===== src/rtl/fb_port_arbiter_pkg.sv =====
// Shared definitions for the frame-buffer port arbiter: FSM encoding, default
// port widths and the bit layout of one packed upper/lower RGB pixel pair.
package fb_port_arbiter_pkg;

  localparam int DEF_ADDR_WIDTH = 15;
  localparam int DEF_DATA_WIDTH = 48;

  localparam int PIXEL_BITS      = 8;
  localparam int UPPER_R_OFFSET  = 40;
  localparam int UPPER_G_OFFSET  = 32;
  localparam int UPPER_B_OFFSET  = 24;
  localparam int LOWER_R_OFFSET  = 16;
  localparam int LOWER_G_OFFSET  = 8;
  localparam int LOWER_B_OFFSET  = 0;

  typedef enum logic [1:0] {
    ST_IDLE  = 2'd0,
    ST_SERVE = 2'd1,
    ST_DRAIN = 2'd2
  } arbState_e;

  typedef struct packed {
    logic [PIXEL_BITS-1:0] upperR;
    logic [PIXEL_BITS-1:0] upperG;
    logic [PIXEL_BITS-1:0] upperB;
    logic [PIXEL_BITS-1:0] lowerR;
    logic [PIXEL_BITS-1:0] lowerG;
    logic [PIXEL_BITS-1:0] lowerB;
  } pixelPair_t;

  function automatic pixelPair_t unpackPair(input logic [DEF_DATA_WIDTH-1:0] raw);
    return pixelPair_t'(raw);
  endfunction

endpackage


===== src/rtl/fb_wr_fifo.sv =====
// Small synchronous FIFO that buffers loader writes ({address, data}) until the
// scanner leaves a free RAM cycle. Head entry is visible combinationally.
module fb_wr_fifo #(
  parameter int WIDTH = 63,
  parameter int DEPTH = 4
) (
  input  logic                     clk_i,
  input  logic                     rst_i,
  input  logic                     push_i,
  input  logic                     pop_i,
  input  logic [WIDTH-1:0]         wrData_i,
  output logic [WIDTH-1:0]         rdData_o,
  output logic [$clog2(DEPTH):0]   count_o,
  output logic                     full_o,
  output logic                     empty_o
);

  localparam int PTR_W = $clog2(DEPTH);
  localparam int CNT_W = PTR_W + 1;

  logic [WIDTH-1:0] mem_q [DEPTH];
  logic [PTR_W-1:0] wrPtr_q;
  logic [PTR_W-1:0] rdPtr_q;
  logic [CNT_W-1:0] count_q;
  logic             doPush;
  logic             doPop;

  assign doPush   = push_i && !full_o;
  assign doPop    = pop_i && !empty_o;
  assign full_o   = (count_q == CNT_W'(DEPTH));
  assign empty_o  = (count_q == '0);
  assign count_o  = count_q;
  assign rdData_o = mem_q[rdPtr_q];

  // Pointers wrap naturally because DEPTH is a power of two.
  always_ff @(posedge clk_i or posedge rst_i) begin
    if (rst_i) begin
      wrPtr_q <= '0;
      rdPtr_q <= '0;
      count_q <= '0;
    end else begin
      if (doPush) wrPtr_q <= wrPtr_q + PTR_W'(1);
      if (doPop)  rdPtr_q <= rdPtr_q + PTR_W'(1);
      case ({doPush, doPop})
        2'b10:   count_q <= count_q + CNT_W'(1);
        2'b01:   count_q <= count_q - CNT_W'(1);
        default: count_q <= count_q;
      endcase
    end
  end

  always_ff @(posedge clk_i) begin
    if (doPush) mem_q[wrPtr_q] <= wrData_i;
  end

endmodule


===== src/rtl/fb_port_arbiter.sv =====
// Arbitrates one single-port image RAM between the display scanner (absolute
// priority, fixed 2-cycle read latency) and a buffered loader write stream.
module fb_port_arbiter
  import fb_port_arbiter_pkg::*;
#(
  parameter int ADDR_WIDTH = DEF_ADDR_WIDTH,
  parameter int DATA_WIDTH = DEF_DATA_WIDTH,
  parameter int FIFO_DEPTH = 4,
  parameter int STARVE_MAX = 64
) (
  input  logic                  clk_in,
  input  logic                  rst,
  input  logic                  scan_req,
  input  logic [ADDR_WIDTH-1:0] scan_addr,
  output logic                  scan_valid,
  output logic [DATA_WIDTH-1:0] scan_data,
  input  logic                  wr_valid,
  output logic                  wr_ready,
  input  logic [ADDR_WIDTH-1:0] wr_addr,
  input  logic [DATA_WIDTH-1:0] wr_data,
  input  logic                  flush,
  output logic                  flush_done,
  output logic                  wr_starved,
  output logic [ADDR_WIDTH-1:0] ram_addr,
  output logic                  ram_we,
  output logic [DATA_WIDTH-1:0] ram_wdata,
  input  logic [DATA_WIDTH-1:0] ram_rdata
);

  localparam int CNT_W    = $clog2(FIFO_DEPTH) + 1;
  localparam int STARVE_W = $clog2(STARVE_MAX + 1);
  localparam int ENTRY_W  = ADDR_WIDTH + DATA_WIDTH;
  localparam logic [STARVE_W-1:0] STARVE_LIM = STARVE_W'(STARVE_MAX);

  arbState_e             state_q;
  logic [ADDR_WIDTH-1:0] ramAddr_q;
  logic                  ramWe_q;
  logic [DATA_WIDTH-1:0] ramWdata_q;
  logic [1:0]            readPipe_q;
  logic                  flushDone_q;
  logic [STARVE_W-1:0]   starveCnt_q;
  logic                  starved_q;

  logic [ENTRY_W-1:0]    headEntry;
  logic [ADDR_WIDTH-1:0] headAddr;
  logic [DATA_WIDTH-1:0] headData;
  logic [CNT_W-1:0]      fifoCount;
  logic [CNT_W-1:0]      countNext_d;
  logic                  fifoFull;
  logic                  fifoEmpty;
  logic                  doPush;
  logic                  doPop;
  logic                  drainActive;
  logic                  blocked;

  fb_wr_fifo #(
    .WIDTH (ENTRY_W),
    .DEPTH (FIFO_DEPTH)
  ) u_wr_fifo (
    .clk_i    (clk_in),
    .rst_i    (rst),
    .push_i   (doPush),
    .pop_i    (doPop),
    .wrData_i ({wr_addr, wr_data}),
    .rdData_o (headEntry),
    .count_o  (fifoCount),
    .full_o   (fifoFull),
    .empty_o  (fifoEmpty)
  );

  assign {headAddr, headData} = headEntry;

  // A full FIFO pops before it can accept, so ready depends only on registered state.
  assign wr_ready    = !fifoFull && (state_q != ST_DRAIN);
  assign doPush      = wr_valid && wr_ready;
  assign doPop       = !scan_req && !fifoEmpty;
  assign countNext_d = fifoCount + CNT_W'(doPush) - CNT_W'(doPop);
  assign drainActive = flush || (state_q == ST_DRAIN);
  assign blocked     = scan_req && !fifoEmpty;

  always_ff @(posedge clk_in or posedge rst) begin
    if (rst) begin
      state_q     <= ST_IDLE;
      ramAddr_q   <= '0;
      ramWe_q     <= 1'b0;
      ramWdata_q  <= '0;
      readPipe_q  <= '0;
      flushDone_q <= 1'b0;
      starveCnt_q <= '0;
      starved_q   <= 1'b0;
    end else begin
      ramWe_q     <= 1'b0;
      flushDone_q <= 1'b0;
      readPipe_q  <= {readPipe_q[0], scan_req};

      if (scan_req) begin
        ramAddr_q <= scan_addr;
      end else if (doPop) begin
        ramAddr_q  <= headAddr;
        ramWdata_q <= headData;
        ramWe_q    <= 1'b1;
      end

      // Drain ends in the cycle whose pop leaves the FIFO empty.
      if (drainActive) begin
        if (countNext_d == '0) begin
          flushDone_q <= 1'b1;
          state_q     <= ST_IDLE;
        end else begin
          state_q     <= ST_DRAIN;
        end
      end else begin
        case (state_q)
          ST_IDLE:  if (scan_req || !fifoEmpty) state_q <= ST_SERVE;
          ST_SERVE: if (!scan_req && fifoEmpty) state_q <= ST_IDLE;
          default:  state_q <= ST_IDLE;
        endcase
      end

      if (doPop) begin
        starveCnt_q <= '0;
      end else if (blocked && (starveCnt_q != STARVE_LIM)) begin
        starveCnt_q <= starveCnt_q + STARVE_W'(1);
      end

      if (blocked && (starveCnt_q == STARVE_LIM - STARVE_W'(1))) starved_q <= 1'b1;
    end
  end

  assign ram_addr   = ramAddr_q;
  assign ram_we     = ramWe_q;
  assign ram_wdata  = ramWdata_q;
  assign scan_valid = readPipe_q[1];
  assign scan_data  = ram_rdata;
  assign flush_done = flushDone_q;
  assign wr_starved = starved_q;

endmodule


===== config.mk =====
export PLATFORM = asap7
export DESIGN_NAME = fb_port_arbiter
export DESIGN_NICKNAME = d
export VERILOG_FILES = /design/src/rtl/fb_port_arbiter_pkg.sv /design/src/rtl/fb_wr_fifo.sv /design/src/rtl/fb_port_arbiter.sv
export SDC_FILE = /design/constraint.sdc
export NUM_CORES = 1
export LEC_CHECK = 0
export BUFFER_PORTS_ARGS = -buffer_cell BUFx4_ASAP7_75t_R
export CORE_ASPECT_RATIO = 1.5
export CORE_MARGIN = 1
export CORE_UTILIZATION = 40
export CORNER = TC
export DETAILED_ROUTE_END_ITERATION = 12
export PLACE_DENSITY = 0.59
export SYNTH_ARGS = -nofsm -noshare
export SYNTH_HDL_FRONTEND = slang
export SYNTH_SLANG_ARGS = --single-unit

===== constraint.sdc =====
# times in ps, capacitances in fF
create_clock -name clk_in -period 245 [get_ports clk_in]
set_input_delay 49 -clock clk_in [delete_from_list [all_inputs] [get_ports clk_in]]
set_output_delay 49 -clock clk_in [all_outputs]
set_load 0.5 [all_outputs]

; ---- After elaboration in Yosys (flattened, before gate mapping)
; Memory sizes are Yosys's and may differ from the RTL's.
; Index checks and enable logic that the tools add are counted.
[classes]
add_sub_neg = 7
n_eq_ne = 10
muxes = 16
bitwise = 1
reduce_logical = 22
[ops]
columns = operator, count
row1 = 2-to-1 mux 15 bit, 2
row2 = 2-to-1 mux 7 bit, 2
row3 = logical AND 1 bit, 9
row4 = 2-to-1 mux 2 bit, 4
row5 = "adder 7 x 1 -> 7 bit, second input constant", 1
row6 = "== test 7 x 6 -> 1 bit, second input constant", 1
row7 = "!= test 7 bit, second input constant", 1
row8 = logical NOT 3 bit, 2
row9 = 2-to-1 mux 1 bit, 6
row10 = "!= test 3 bit, second input constant", 2
row11 = case mux 3 bit (2 select lines), 1
row12 = nonzero test 2 bit, 3
row13 = "adder 2 x 1 -> 2 bit, second input constant", 2
row14 = "== test 2 x 1 -> 1 bit, second input constant", 2
row15 = "== test 2 bit, second input constant", 2
row16 = case mux 2 bit (2 select lines), 1
row17 = AND reduction 2 bit, 2
row18 = adder 3 x 1 -> 3 bit, 1
row19 = "adder 3 x 1 -> 3 bit, second input constant", 1
row20 = "== test 3 bit, second input constant", 1
row21 = logical NOT 1 bit, 3
row22 = subtractor 3 x 1 -> 3 bit, 1
row23 = "subtractor 3 x 1 -> 3 bit, second input constant", 1
row24 = logical NOT 2 bit, 1
row25 = other kinds (3), 4
[totals]
reg_bits = 84
mem_bits_rw = 252
input_bits = 131
wordCells = 68
mem_count = 1
[mem_list]
columns = name, words, word_bits, read_ports, rd_ports_with_merged_regs, wr, line_no
row1 = u_wr_fifo.mem_q, 4, 63, 1, 0, 1, fb_wr_fifo.sv:21  ; logic [WIDTH-1:0] mem_q [DEPTH];

; ---- Depth between registers and ports, before layout
; Gate-level depths: netlist of the first run.
[logic_depth]
ltp_word = 9
depth_mapped = 7

; ---- Cells and area by module
; Synthesis of the first run repeated with hierarchy kept, for this count alone.
[unflattened]
cells_unflattened = 1771
hier_area_um2 = 228.017
[by_module_without_submodules]
columns = module, instances, cells_per_inst, area_each_um2, seq_area_each_um2
row1 = fb_wr_fifo, 1, 1349, 171.621, 76.137
row2 = fb_port_arbiter, 1, 422, 56.395, 29.189

; ---- Worst setup path before layout of the first run
; Ideal clock, no wire load.
[synth_path]
kind = register to register
start = register u_wr_fifo.count_q[1], in the netlist u_wr_fifo.count_o[1]
end = register u_wr_fifo.count_q[2], in the netlist u_wr_fifo.count_o[2]
setup_ps = 8.5
arrival_ps = 273.3
t_required_ps = 236.5
path_slack_ps = -36.8
stages_incl_launch_ff = 6
n_path_buf = 1
cell_sequence = DFFASRHQNx1 -> AND2x4 -> AO221x1 -> BUFx3 -> OR5x1 -> OA211x2
[synth_between]
elab_chain_cells = 7
[synth_lines]
columns = item, line_no
row1 = from (decl), fb_wr_fifo.sv:24  ; logic [CNT_W-1:0] count_q;
row2 = from (signal assigned), fb_wr_fifo.sv:45  ; 2'b10: count_q <= count_q + CNT_W'(1);
row3 = from (signal assigned), fb_wr_fifo.sv:46  ; 2'b01: count_q <= count_q - CNT_W'(1);
row4 = from (signal assigned), fb_wr_fifo.sv:47  ; default: count_q <= count_q;
row5 = == test 3 bit, fb_wr_fifo.sv:30  ; assign full_o = (count_q == CNT_W'(DEPTH));
row6 = logical NOT 1 bit, "fb_wr_fifo.sv:28, fb_port_arbiter.sv:74"
row7 = logical AND 1 bit, fb_port_arbiter.sv:74  ; assign wr_ready = !fifoFull && (state_q != ST_DRAIN);
row8 = logical AND 1 bit, fb_port_arbiter.sv:75  ; assign doPush = wr_valid && wr_ready;
row9 = logical AND 1 bit, fb_wr_fifo.sv:28  ; assign doPush = push_i && !full_o;
row10 = == test 2 x 1 -> 1 bit or == test 2 bit (tied branches), fb_wr_fifo.sv:44  ; case ({doPush, doPop})
row11 = case mux 3 bit (2 select lines) or nonzero test 2 bit (tied branches), n/a
; Several ways; a longest one is shown, not always the timed one.
; A chain may end at the register's enable or synchronous reset.

; ---- Worst setup path after layout of the first run
[layout_path]
start = register u_wr_fifo.count_q[2], in the netlist u_wr_fifo.count_o[2]
end = output wr_ready
[layout_between]
elab_chain_cells = 3
[layout_lines]
columns = item, line_no
row1 = == test 3 bit, fb_wr_fifo.sv:30
row2 = logical NOT 1 bit, fb_port_arbiter.sv:74
row3 = logical AND 1 bit, fb_port_arbiter.sv:74
row4 = to (decl), fb_port_arbiter.sv:18  ; output logic wr_ready,
; Every way passes these cells.

==> metrics.md, run 1 <==
| Metric | Value |
|---|---|
| GRT Residual Overflow | `0` |
| Commonest non-fill, non-tap cells in the layout | `INVx1, DFFHQNx1, AO21x1` |
| Die X | `21.6 um` |
| Reg area | `105 um2` |
| Normalized max-slew margin | `50.9%` |
| Largest net degree at the start of global routing | `82` |
| RSZ-0062 raised after global routing | `true` |
| Die footprint | `678 um2` |
| First-pass GRT wire length | `9650 um` |
| Input/output buffers | `150` |
| M3 WL post-DR | `3460 um` |
| Post-DR wirelength/cell | `2.70 um` |
| CTS Buffer Depth | `3` |
| Inserted Diodes | `0` |
| Total power per unit cell area | `34000 nW/um2` |
| CP required | `196 ps` |
| Crit path DAT | `266 ps` |
| M4 routed WL | `636 um` |
| GRT Total Usage | `11.4%` |
| Vias in the first global route | `16536` |
| Crit Path Category | `flop to output port` |
| Worst setup path start | `u_wr_fifo.count_o[2]` |
| Largest stage delay, worst path | `65 ps` |
| Cells on Worst Hold Path | `3` |
| Sink Count | `336` |
| Root Driver | `BUFx8` |
| Cells after synthesis | `1836` |
| Slowest stage cell, crit path | `DFFASRHQNx1` |
| Ratio of cells with drive above 1 in the final layout | `36.0%` |
| Critical Path Source Type | `flop` |
| VDD IR max | `11.5 mV` |
| Final period util | `129%` |
| # setup viols final | `333` |
| Initial Util | `40.4%` |
| Outcome | `complete, but fails checks` |
| Slew @ Worst Pin | `157 ps` |
| Post-synthesis sequential area ratio | `45.7%` |
| Placer Congestion | `0.557` |
| Crit path max-delay family | `buffers and inverters` |
| Ys flop type | `DFFHQNx1` |
| M2 wire length | `2360 um` |
| Design Power | `10.2 mW` |
| Area delta synth->final | `30.2%` |
| Clock transition at path regs | `18 ps` |
| Syn_area_per_cell | `0.125 um2` |
| H-tree lvl count | `1` |
| WL final | `6620 um` |
| HP Start | `scan_addr[8]` |
| TritonCTS clock tree | `done` |
| Post-route ant nets | `0` |
| Via Count | `18339` |
| Initial DRC Count | `371` |
| Fillers | `2877` |
| Pre-CTS WS | `-39.7 ps` |
| Register-to-Register Path Depth | `7` |
| Detail Placement HPWL | `3610 um` |
| Synth warn | `1` |
| Max Cap Viol | `0` |
| R2R setup slack | `-56 ps` |
| Crit-path max FO | `2` |
| Pre-antenna DRT Iters | `4` |
| Failing checks | `negative setup slack` |
| Syn Std Cell Area | `230 um2` |
| DR vias/cell | `7.48` |
| CTS buffer count | `19` |
| Worst setup margin | `-70.0 ps` |
| FP Rows | `108` |
| Hold Crit Class | `primary input to flop` |
| Leak Pwr | `280 nW` |
| Die Y | `31.4 um` |
| Worst Hold Endpoint | `ram_addr[8]` |
| Final #Nets | `2354` |
| Synthesized flop and latch total | `336` |
| Top-Level Pins | `247` |
| Final Skew | `10.4 ps` |
| Min cycle time layout | `315 ps` |
| Fin. max-slew vios | `0` |
| Asr flop ratio synth | `25.0%` |
| Buf/Inv on CP | `5` |
| Core Footprint | `570 um2` |
| Commonest non-fill, non-tap cell in the layout | `INVx1` |
| FMAX | `3170 MHz` |
| CP Cell Sequence | `INVx2, BUFx3, BUFx6f, AO32x1, INVx1, BUFx4f` |
| Worst-Skew Late Latency | `91 ps` |
| Worst r2r dst | `u_wr_fifo.mem_q[1][61]` |
| Hold Vio Cnt, Final | `0` |
| Post-synth cell types | `32` |
| Detailed-route DRC error count | `0` |
| Crit. End Element | `output port` |
| Worst R2R Start | `u_wr_fifo.count_o[1]` |
| Multi-input gate area | `96.0 um2` |
## final cells by class
type / count / share of cell area (%)
Clock inverter: 3 / 0.267
Tap cell: 216 / 2.10
Clock buffer: 30 / 2.44
Multi-Input combinational cell: 960 / 32.0
Timing Repair Buffer: 486 / 21.8
Inverter: 336 / 4.96
Tie cell: 84 / 1.23
Sequential cell: 336 / 35.1
## metrics by stage
stage / hold slack [ps] / TNS [ps] / std cells / cell area, um2 / util (%)
6_report: 3.97 / -12301 / 2451 / 300 / 52.6
5_1_grt: -0.361 / -14585 / 2451 / 300 / 52.6
4_1_cts: 0.879 / -12352 / 2432 / 296 / 51.9
3_5_place_dp: 49.5 / -8591 / 2183 / 253 / 44.4
3_3_place_gp: 49.3 / -7906 / 2183 / 253 / 44.4
2_1_floorplan: 38.6 / -5688 / 1919 / 236 / -
## power breakdown
part	leakage (nW)	switching (mW)	total (mW)	internal (mW)
Sequential	72.6	0.427	3.44	3.02
Clock	11.7	0.594	1.22	0.629
Combinational	195	2.48	5.52	3.04
Total	280	3.50	10.2	6.69
## cells by family after synthesis
logic type                Yosys count  synth area share [%]
AOI/OAI and AO/OA                 539                  24.2
xor gates and xnor gates            6                 0.418
buffers and inverters             540                  12.9
DFF                               336                  45.7
other                               1                0.0190
and+or+nand+nor                   414                  16.7
## registers in the layout, indices dropped and copies added, names as in the netlist, 3 cells and up
register	cells
u_wr_fifo.mem_q	252
ram_wdata	48
ram_addr	15
starveCnt_q	7
u_wr_fifo.count_o	3
## worst max-delay path by stage
stage	slack, ps	to	depth (start not counted)
final	-70	wr_ready	6
after global routing	-79	wr_ready	6
after CTS	-69	wr_ready	6
after detailed placement	-40	u_wr_fifo.mem_q[2][42]	7
after global placement	-37	u_wr_fifo.mem_q[2][43]	7
after floorplan	-27	u_wr_fifo.mem_q[0][22]	5
## metal layers
layer	up-vias	GRT usage, %
M1	6767	-
M2	10181	26.1
M3	1207	25.1
M4	180	2.09
M5	4	1.91
M6	0	0.0188
M7	-	0
## Yosys cell counts (2+ instances only)
library cell | instances | area, um2
INVx1 | 336 | 14.7
DFFHQNx1 | 252 | 73.5
AO21x1 | 192 | 16.8
BUFx2 | 192 | 14.0
NAND2x1 | 134 | 11.7
OA211x2 | 130 | 15.2
OA21x2 | 128 | 13.1
DFFASRHQNx1 | 84 | 31.8
OR3x1 | 71 | 6.21
AND3x1 | 69 | 6.04
OR4x1 | 65 | 6.63
AND4x1 | 64 | 6.53
AOI21x1 | 64 | 7.46
AO22x1 | 15 | 1.97
BUFx3 | 11 | 0.962
XNOR2x2 | 5 | 0.802
AND2x2 | 4 | 0.350
OAI21x1 | 4 | 0.467
AO32x1 | 2 | 0.233
NOR2x1 | 2 | 0.175
## worst min-delay path: cells and delay by family
family | cells | cell delay [ps]
buffers and inverters | 2 | 38
AO/OA/AOI/OAI | 1 | 21
## timing repair
action                                  in CTS  in global routing
endpoints found under the setup margin     333                360
gates resized for setup                    285                101
pin swaps                                  132                105
cloned                                      78                  6
hold buffers                                82                  4
endpoints found under the hold margin      120                  4
setup buffers                               59                 37
No activity file was read; power rests on OpenSTA's default activity.
==> run 2, diff against run 1 <==
HOLD_SLACK_MARGIN = 10.0   (was unset)
RECOVER_POWER = 25   (was unset)
==> run 2 against run 1 <==
- the run still ends with negative setup slack unresolved
- cell count is 3.3% higher
- via count is 2.6% higher
- hold slack better by 13 ps
- sequential share of layout area is 0.72 points lower
- critical path depth stayed put
- register-to-register slack better by 2 ps
- critical path type unchanged
- largest power group unchanged
==> metrics.md, run 2 (synthesis gave the netlist of run 1 again) <==
| Metric | Value |
|---|---|
| Outcome | `complete, but fails checks (unchanged)` |
| Failing checks | `negative setup slack (unchanged)` |
| Switching Fraction | `34.3% (was 34.4%)` |
| Crit Path Category | `flop to output port (unchanged)` |
| Root Driver | `BUFx8 (unchanged)` |
| Placed Instance Area | `253 um2 (unchanged)` |
| Input/output buffers | `150 (unchanged)` |
| Inserted Diodes | `0 (unchanged)` |
| CP required | `196 ps (about the same)` |
| M4 routed WL | `677 um (was 636 um)` |
| Worst-Skew Late Latency | `91 ps (about the same)` |
| Min cycle time layout | `315 ps (about the same)` |
| Sequential share of power | `33.6% (was 33.8%)` |
| Crit. End Element | `output port (unchanged)` |
| R2R setup slack | `-55 ps (was -56 ps)` |
| Worst r2r dst | `u_wr_fifo.mem_q[1][61] (unchanged)` |
| GRT Total Usage | `11.7% (was 11.4%)` |
| Clock transition at path regs | `19 ps (was 18 ps)` |
| H-tree lvl count | `1 (unchanged)` |
| HP Start | `flush (was scan_addr[8])` |
| FMAX | `3170 MHz (about the same)` |
| Worst setup margin | `-70.1 ps (was -70.0 ps)` |
| Design Area, Final | `306 um2 (was 300 um2)` |
| Via Count | `18813 (was 18339)` |
| Final Skew | `10.4 ps (about the same)` |
| Hold Crit Class | `primary input to flop (unchanged)` |
| Sink Count | `336 (unchanged)` |
| Largest register FFs | `252 (unchanged)` |
| Largest Register | `u_wr_fifo.mem_q (unchanged)` |
| DR vias/cell | `7.43 (was 7.48)` |
| CTS Buffer Depth | `3 (unchanged)` |
| Dpl cells | `2183 (unchanged)` |
| FP Rows | `108 (unchanged)` |
| Die footprint | `678 um2 (unchanged)` |
| Total power per unit cell area | `33500 nW/um2 (was 34000 nW/um2)` |
| Register-to-Register Path Depth | `7 (unchanged)` |
| Gate power share | `54.5% (was 54.2%)` |
| Die X | `21.6 um (unchanged)` |
| Largest net degree at the start of global routing | `82 (unchanged)` |
| # setup viols final | `333 (unchanged)` |
| Max Cap Viol | `0 (unchanged)` |
| Initial DRC Count | `380 (was 371)` |
| Detail Placement HPWL | `3610 um (unchanged)` |
| Core Footprint | `570 um2 (unchanged)` |
| TritonCTS clock tree | `done (unchanged)` |
| M2 wire length | `2400 um (was 2360 um)` |
| Slew @ Worst Pin | `149 ps (was 157 ps)` |
| Commonest non-fill, non-tap cells in the layout | `INVx1, DFFHQNx1, AO21x1 (unchanged)` |
| Placer Congestion | `0.557 (unchanged)` |
| Final #Nets | `2434 (was 2354)` |
| Pre-antenna DRT Iters | `5 (was 4)` |
| VDD IR max | `11.0 mV (was 11.5 mV)` |
| Worst R2R Start | `u_wr_fifo.count_o[1] (unchanged)` |
| Vias in the first global route | `17048 (was 16536)` |
| Detailed-route DRC error count | `0 (unchanged)` |
| CTS buffer count | `19 (unchanged)` |
| Sw Pwr | `3.52 mW (was 3.50 mW)` |
| Crit-path max FO | `2 (unchanged)` |
| GRT Residual Overflow | `0 (unchanged)` |
| Commonest non-fill, non-tap cell in the layout | `INVx1 (unchanged)` |
| Normalized max-slew margin | `53.3% (was 50.9%)` |
| Die Y | `31.4 um (unchanged)` |
| First-pass GRT wire length | `9900 um (was 9650 um)` |
| Fin. max-slew vios | `0 (unchanged)` |
| Final std cells w/o fill | `2531 (was 2451)` |
| Ratio of cells with drive above 1 in the final layout | `38.2% (was 36.0%)` |
| Post-route ant nets | `0 (unchanged)` |
| M3 WL post-DR | `3540 um (was 3460 um)` |
| Top-Level Pins | `247 (unchanged)` |
| Critical Path Source Type | `flop (unchanged)` |
| Final period util | `129% (about the same)` |
| Hold Vio Cnt, Final | `0 (unchanged)` |
| Clock power frac | `12.0% (about the same)` |
| WL final | `6780 um (was 6620 um)` |
| Area delta synth->final | `32.9% (was 30.2%)` |
| Leak Pwr | `286 nW (was 280 nW)` |
| Worst Hold Endpoint | `state_q[0] (was ram_addr[8])` |
| Initial Util | `40.4% (unchanged)` |
| RSZ-0062 raised after global routing | `true (unchanged)` |
| Post-DR wirelength/cell | `2.68 um (was 2.70 um)` |
| Int Power | `6.73 mW (was 6.69 mW)` |
| Cells on Worst Hold Path | `4 (was 3)` |
| Crit path DAT | `266 ps (about the same)` |
## run 2: cell count changes in the layout (fill, tap and decap cells not counted), sizes merged
cell | before | now
BUF | 516 | 596
## run 2: metrics by stage
stage	hold slack [ps]	TNS [ps]	utilization (%)	setup WS [ps]	total power, mW
2_1_floorplan	38.6	-5688	-	-27.2	6.98
3_3_place_gp	49.3	-7906	44.4	-36.9	7.86
3_5_place_dp	49.5	-8591	44.4	-39.7	7.89
4_1_cts	10.4	-12351	52.9	-69.3	10.1
5_1_grt	13.0	-14629	53.7	-78.8	10.5
6_report	16.8	-12260	53.7	-70.1	10.2
## run 2: per-layer routing
metal  part of all wire [%]  vias up  track usage [%]
M1                        -     6927                -
M2                       35    10430             26.5
M3                       52     1272             25.7
M4                       10      182             2.24
M5                      2.5        2             2.11
M6                        0        0           0.0188
M7                        0        -                0
## run 2: worst max-delay path by stage
| stage | startpoint | endpoint | slack, ps | cells past startpoint |
|---|---|---|---|---|
| after floorplan | u_wr_fifo.count_o[1] | u_wr_fifo.mem_q[0][22] | -27 | 5 |
| after global placement | u_wr_fifo.count_o[2] | u_wr_fifo.mem_q[2][43] | -37 | 7 |
| after detailed placement | u_wr_fifo.count_o[2] | u_wr_fifo.mem_q[2][42] | -40 | 7 |
| after CTS | u_wr_fifo.count_o[2] | wr_ready | -69 | 6 |
| after global routing | u_wr_fifo.count_o[2] | wr_ready | -79 | 6 |
| final | u_wr_fifo.count_o[2] | wr_ready | -70 | 6 |
## run 2: power by group through the flow
stage	sequential, mW	clock, mW	combinational, mW
2_1_floorplan	3.46	0	3.52
3_3_place_gp	3.50	0	4.36
3_5_place_dp	3.51	0	4.38
4_1_cts	3.45	1.23	5.41
5_1_grt	3.48	1.27	5.78
6_report	3.44	1.22	5.58
## run 2: what timing repair did
item	in CTS	in global routing
hold buffers	160	2
setup buffers	59	41
cloned	78	7
pin swaps	132	107
endpoints found under the setup margin	333	360
hold endpoints to repair	221	2
gates resized for setup	285	109
## run 2: final cells by class
| cell class | count | area (um2) |
|---|---|---|
| Fill cell | 2895 | 264 |
| Sequential cell | 336 | 105 |
| Multi-Input combinational cell | 960 | 96.0 |
| Timing Repair Buffer | 566 | 71.8 |
| Inverter | 336 | 14.8 |
| Clock buffer | 30 | 7.32 |
| Tap cell | 216 | 6.30 |
| Tie cell | 84 | 3.67 |
| Clock inverter | 3 | 0.802 |
## run 2: critical path, cell delays in order, from the launching register on
cell and delay [ps]:
DFFASRHQNx1 65, INVx2 12, BUFx3 20, BUFx6f 16, AO32x1 31, INVx1 14, BUFx4f 18
==> run 3, diff against run 2 <==
CORE_UTILIZATION = 46   (was 40)
PLACE_DENSITY = 0.66   (was 0.59)
SLEW_MARGIN = 20   (was unset)
==> run 3 against run 2 <==
- combinational power shrank 2%
- design area down 2.0%
- largest cell class unchanged
- global-route usage is 0.54 points higher
- first-iteration DRC count rose by 21%
- non-clock buffer count down 26
- the run still ends with negative setup slack unresolved
- sequential power about the same
- total power decreased by 1.9%
==> metrics.md, run 3 (synthesis gave the netlist of run 1 again) <==
| Metric | Value |
|---|---|
| Reg area | `105 um2 (unchanged)` |
| Die footprint | `596 um2 (was 678 um2)` |
| Input/output buffers | `150 (unchanged)` |
| TritonCTS clock tree | `done (unchanged)` |
| WL final | `6440 um (was 6780 um)` |
| M3 WL post-DR | `3430 um (was 3540 um)` |
| GRT Residual Overflow | `0 (unchanged)` |
| Core Footprint | `496 um2 (was 570 um2)` |
| Final Skew | `9.53 ps (was 10.4 ps)` |
| Via Count | `18657 (was 18813)` |
| FMAX | `3360 MHz (was 3170 MHz)` |
| Final #Nets | `2408 (was 2434)` |
| Worst R2R Start | `u_wr_fifo.count_o[0] (was u_wr_fifo.count_o[1])` |
| Largest register FFs | `252 (unchanged)` |
| Placer Congestion | `0.556 (was 0.557)` |
| Register-to-Register Path Depth | `9 (was 7)` |
| Fillers | `2397 (was 2895)` |
| Slew @ Worst Pin | `237 ps (was 149 ps)` |
| Failing checks | `negative setup slack (unchanged)` |
| M2 wire length | `2190 um (was 2400 um)` |
| Worst setup margin | `-53.0 ps (was -70.1 ps)` |
| Ratio of cells with drive above 1 in the final layout | `37.5% (was 38.2%)` |
| Hold Crit Class | `primary input to flop (unchanged)` |
| Crit path DAT | `368 ps (was 266 ps)` |
| Commonest non-fill, non-tap cells in the layout | `INVx1, DFFHQNx1, AO21x1 (unchanged)` |
| Leak Pwr | `273 nW (was 286 nW)` |
| Sink Count | `336 (unchanged)` |
| Clock transition at path regs | `18 ps (was 19 ps)` |
| VDD IR max | `12.1 mV (was 11.0 mV)` |
| First-pass GRT wire length | `9300 um (was 9900 um)` |
| FP Rows | `101 (was 108)` |
| # setup viols final | `335 (was 333)` |
| Largest Register | `u_wr_fifo.mem_q (unchanged)` |
| H-tree lvl count | `1 (unchanged)` |
| Post-route ant nets | `0 (unchanged)` |
| Commonest non-fill, non-tap cell in the layout | `INVx1 (unchanged)` |
| Post-layout util | `60.4% (was 53.7%)` |
| CTS buffer count | `18 (was 19)` |
| Worst Hold Endpoint | `u_wr_fifo.mem_q[0][11] (was state_q[0])` |
| Final period util | `122% (was 129%)` |
| Max Used Layer | `M5` |
| M4 routed WL | `670 um (was 677 um)` |
| GRT Total Usage | `12.3% (was 11.7%)` |
| Detail Placement HPWL | `3430 um (was 3610 um)` |
| CP required | `315 ps (was 196 ps)` |
| Total power per unit cell area | `33500 nW/um2 (about the same)` |
| Largest net degree at the start of global routing | `64 (was 82)` |
| Initial DRC Count | `461 (was 380)` |
| Die X | `20.3 um (was 21.6 um)` |
| Hold Vio Cnt, Final | `0 (unchanged)` |
| R2R setup slack | `-53 ps (was -55 ps)` |
| Cells on Worst Hold Path | `4 (unchanged)` |
| Initial Util | `46.4% (was 40.4%)` |
| Worst-Skew Late Latency | `90 ps (was 91 ps)` |
| HP Start | `wr_data[11] (was flush)` |
| Pre-antenna DRT Iters | `4 (was 5)` |
| Crit. End Element | `flop (was output port)` |
| Fin. max-slew vios | `0 (unchanged)` |
| Critical Path Source Type | `flop (unchanged)` |
| Multi-input gate area | `96.2 um2 (was 96.0 um2)` |
| Worst r2r dst | `u_wr_fifo.mem_q[0][48] (was u_wr_fifo.mem_q[1][61])` |
| DR vias/cell | `7.49 (was 7.43)` |
| Top-Level Pins | `247 (unchanged)` |
| RSZ-0062 raised after global routing | `true (unchanged)` |
| Post-DR wirelength/cell | `2.58 um (was 2.68 um)` |
| Die Y | `29.4 um (was 31.4 um)` |
| Placed Instance Area | `251 um2 (was 253 um2)` |
| Crit Path Category | `flop to flop (was flop to output port)` |
| Max Cap Viol | `0 (unchanged)` |
| Outcome | `complete, but fails checks (unchanged)` |
| Design Area, Final | `300 um2 (was 306 um2)` |
| Inserted Diodes | `0 (unchanged)` |
| Root Driver | `BUFx8 (unchanged)` |
| Area delta synth->final | `30.2% (was 32.9%)` |
| Normalized max-slew margin | `25.9% (was 53.3%)` |
| Vias in the first global route | `16678 (was 17048)` |
| CTS Buffer Depth | `3 (unchanged)` |
| Crit-path max FO | `8 (was 2)` |
| Detailed-route DRC error count | `0 (unchanged)` |
| Min cycle time layout | `298 ps (was 315 ps)` |
## run 3: worst max-delay path by stage
stage	from	end	slack, ps
2_1_floorplan	u_wr_fifo.count_o[1]	u_wr_fifo.mem_q[0][22]	-27
3_3_place_gp	u_wr_fifo.count_o[1]	u_wr_fifo.mem_q[1][16]	-19
3_5_place_dp	u_wr_fifo.count_o[2]	u_wr_fifo.mem_q[1][14]	-19
4_1_cts	u_wr_fifo.count_o[2]	wr_ready	-53
5_1_grt	u_wr_fifo.count_o[0]	u_wr_fifo.mem_q[0][48]	-59
6_report	u_wr_fifo.count_o[0]	u_wr_fifo.mem_q[0][48]	-53
## run 3: final cells by class
class / instances / area share, %
timing repair buffer: 540 / 22.3
sequential: 336 / 35.1
multi-input combinational: 961 / 32.1
inverter: 336 / 4.94
tie: 84 / 1.23
clock inverter: 8 / 0.316
tap: 202 / 1.96
clock buffer: 24 / 2.10
## run 3: what timing repair did
action,in CTS,in global routing
endpoints found under the hold margin,228,5
setup endpoints to repair,325,337
resized for setup,250,120
pin swaps,126,67
setup buffers,51,51
cloned,63,18
hold buffers,156,5
## run 3: layer usage
metal,track usage (%),vias up
M1,-,6877
M2,27.3,10272
M3,27.5,1318
M4,2.17,190
M5,2.17,0
M6,0,0
M7,0,-
## run 3: critical path: stages, from the launching register on
cell and delay (ps):
DFFASRHQNx1 62, BUFx3 22, AND2x4 20, AOI221x1 23, BUFx6f 34, BUFx6f 22
NAND2x2 16, BUFx6f 30, BUFx12f 22, AO21x1 21
## run 3: stage by stage
stage	hold WS (ps)	setup WS [ps]	total power, mW	TNS (ps)	instances
2_1_floorplan	38.6	-27.2	6.98	-5688	1919
3_3_place_gp	47.0	-19.1	7.75	-2753	2152
3_5_place_dp	47.4	-19.2	7.79	-2710	2152
4_1_cts	10.1	-53.0	9.77	-8562	2453
5_1_grt	15.4	-58.6	10.3	-12302	2491
6_report	18.5	-53.0	10.0	-11016	2491
## run 3: where the power goes
part | switching, mW | internal (mW) | total [mW]
sequential | 0.425 | 3.01 | 3.44
clock | 0.588 | 0.553 | 1.14
combinational | 2.46 | 3.00 | 5.47
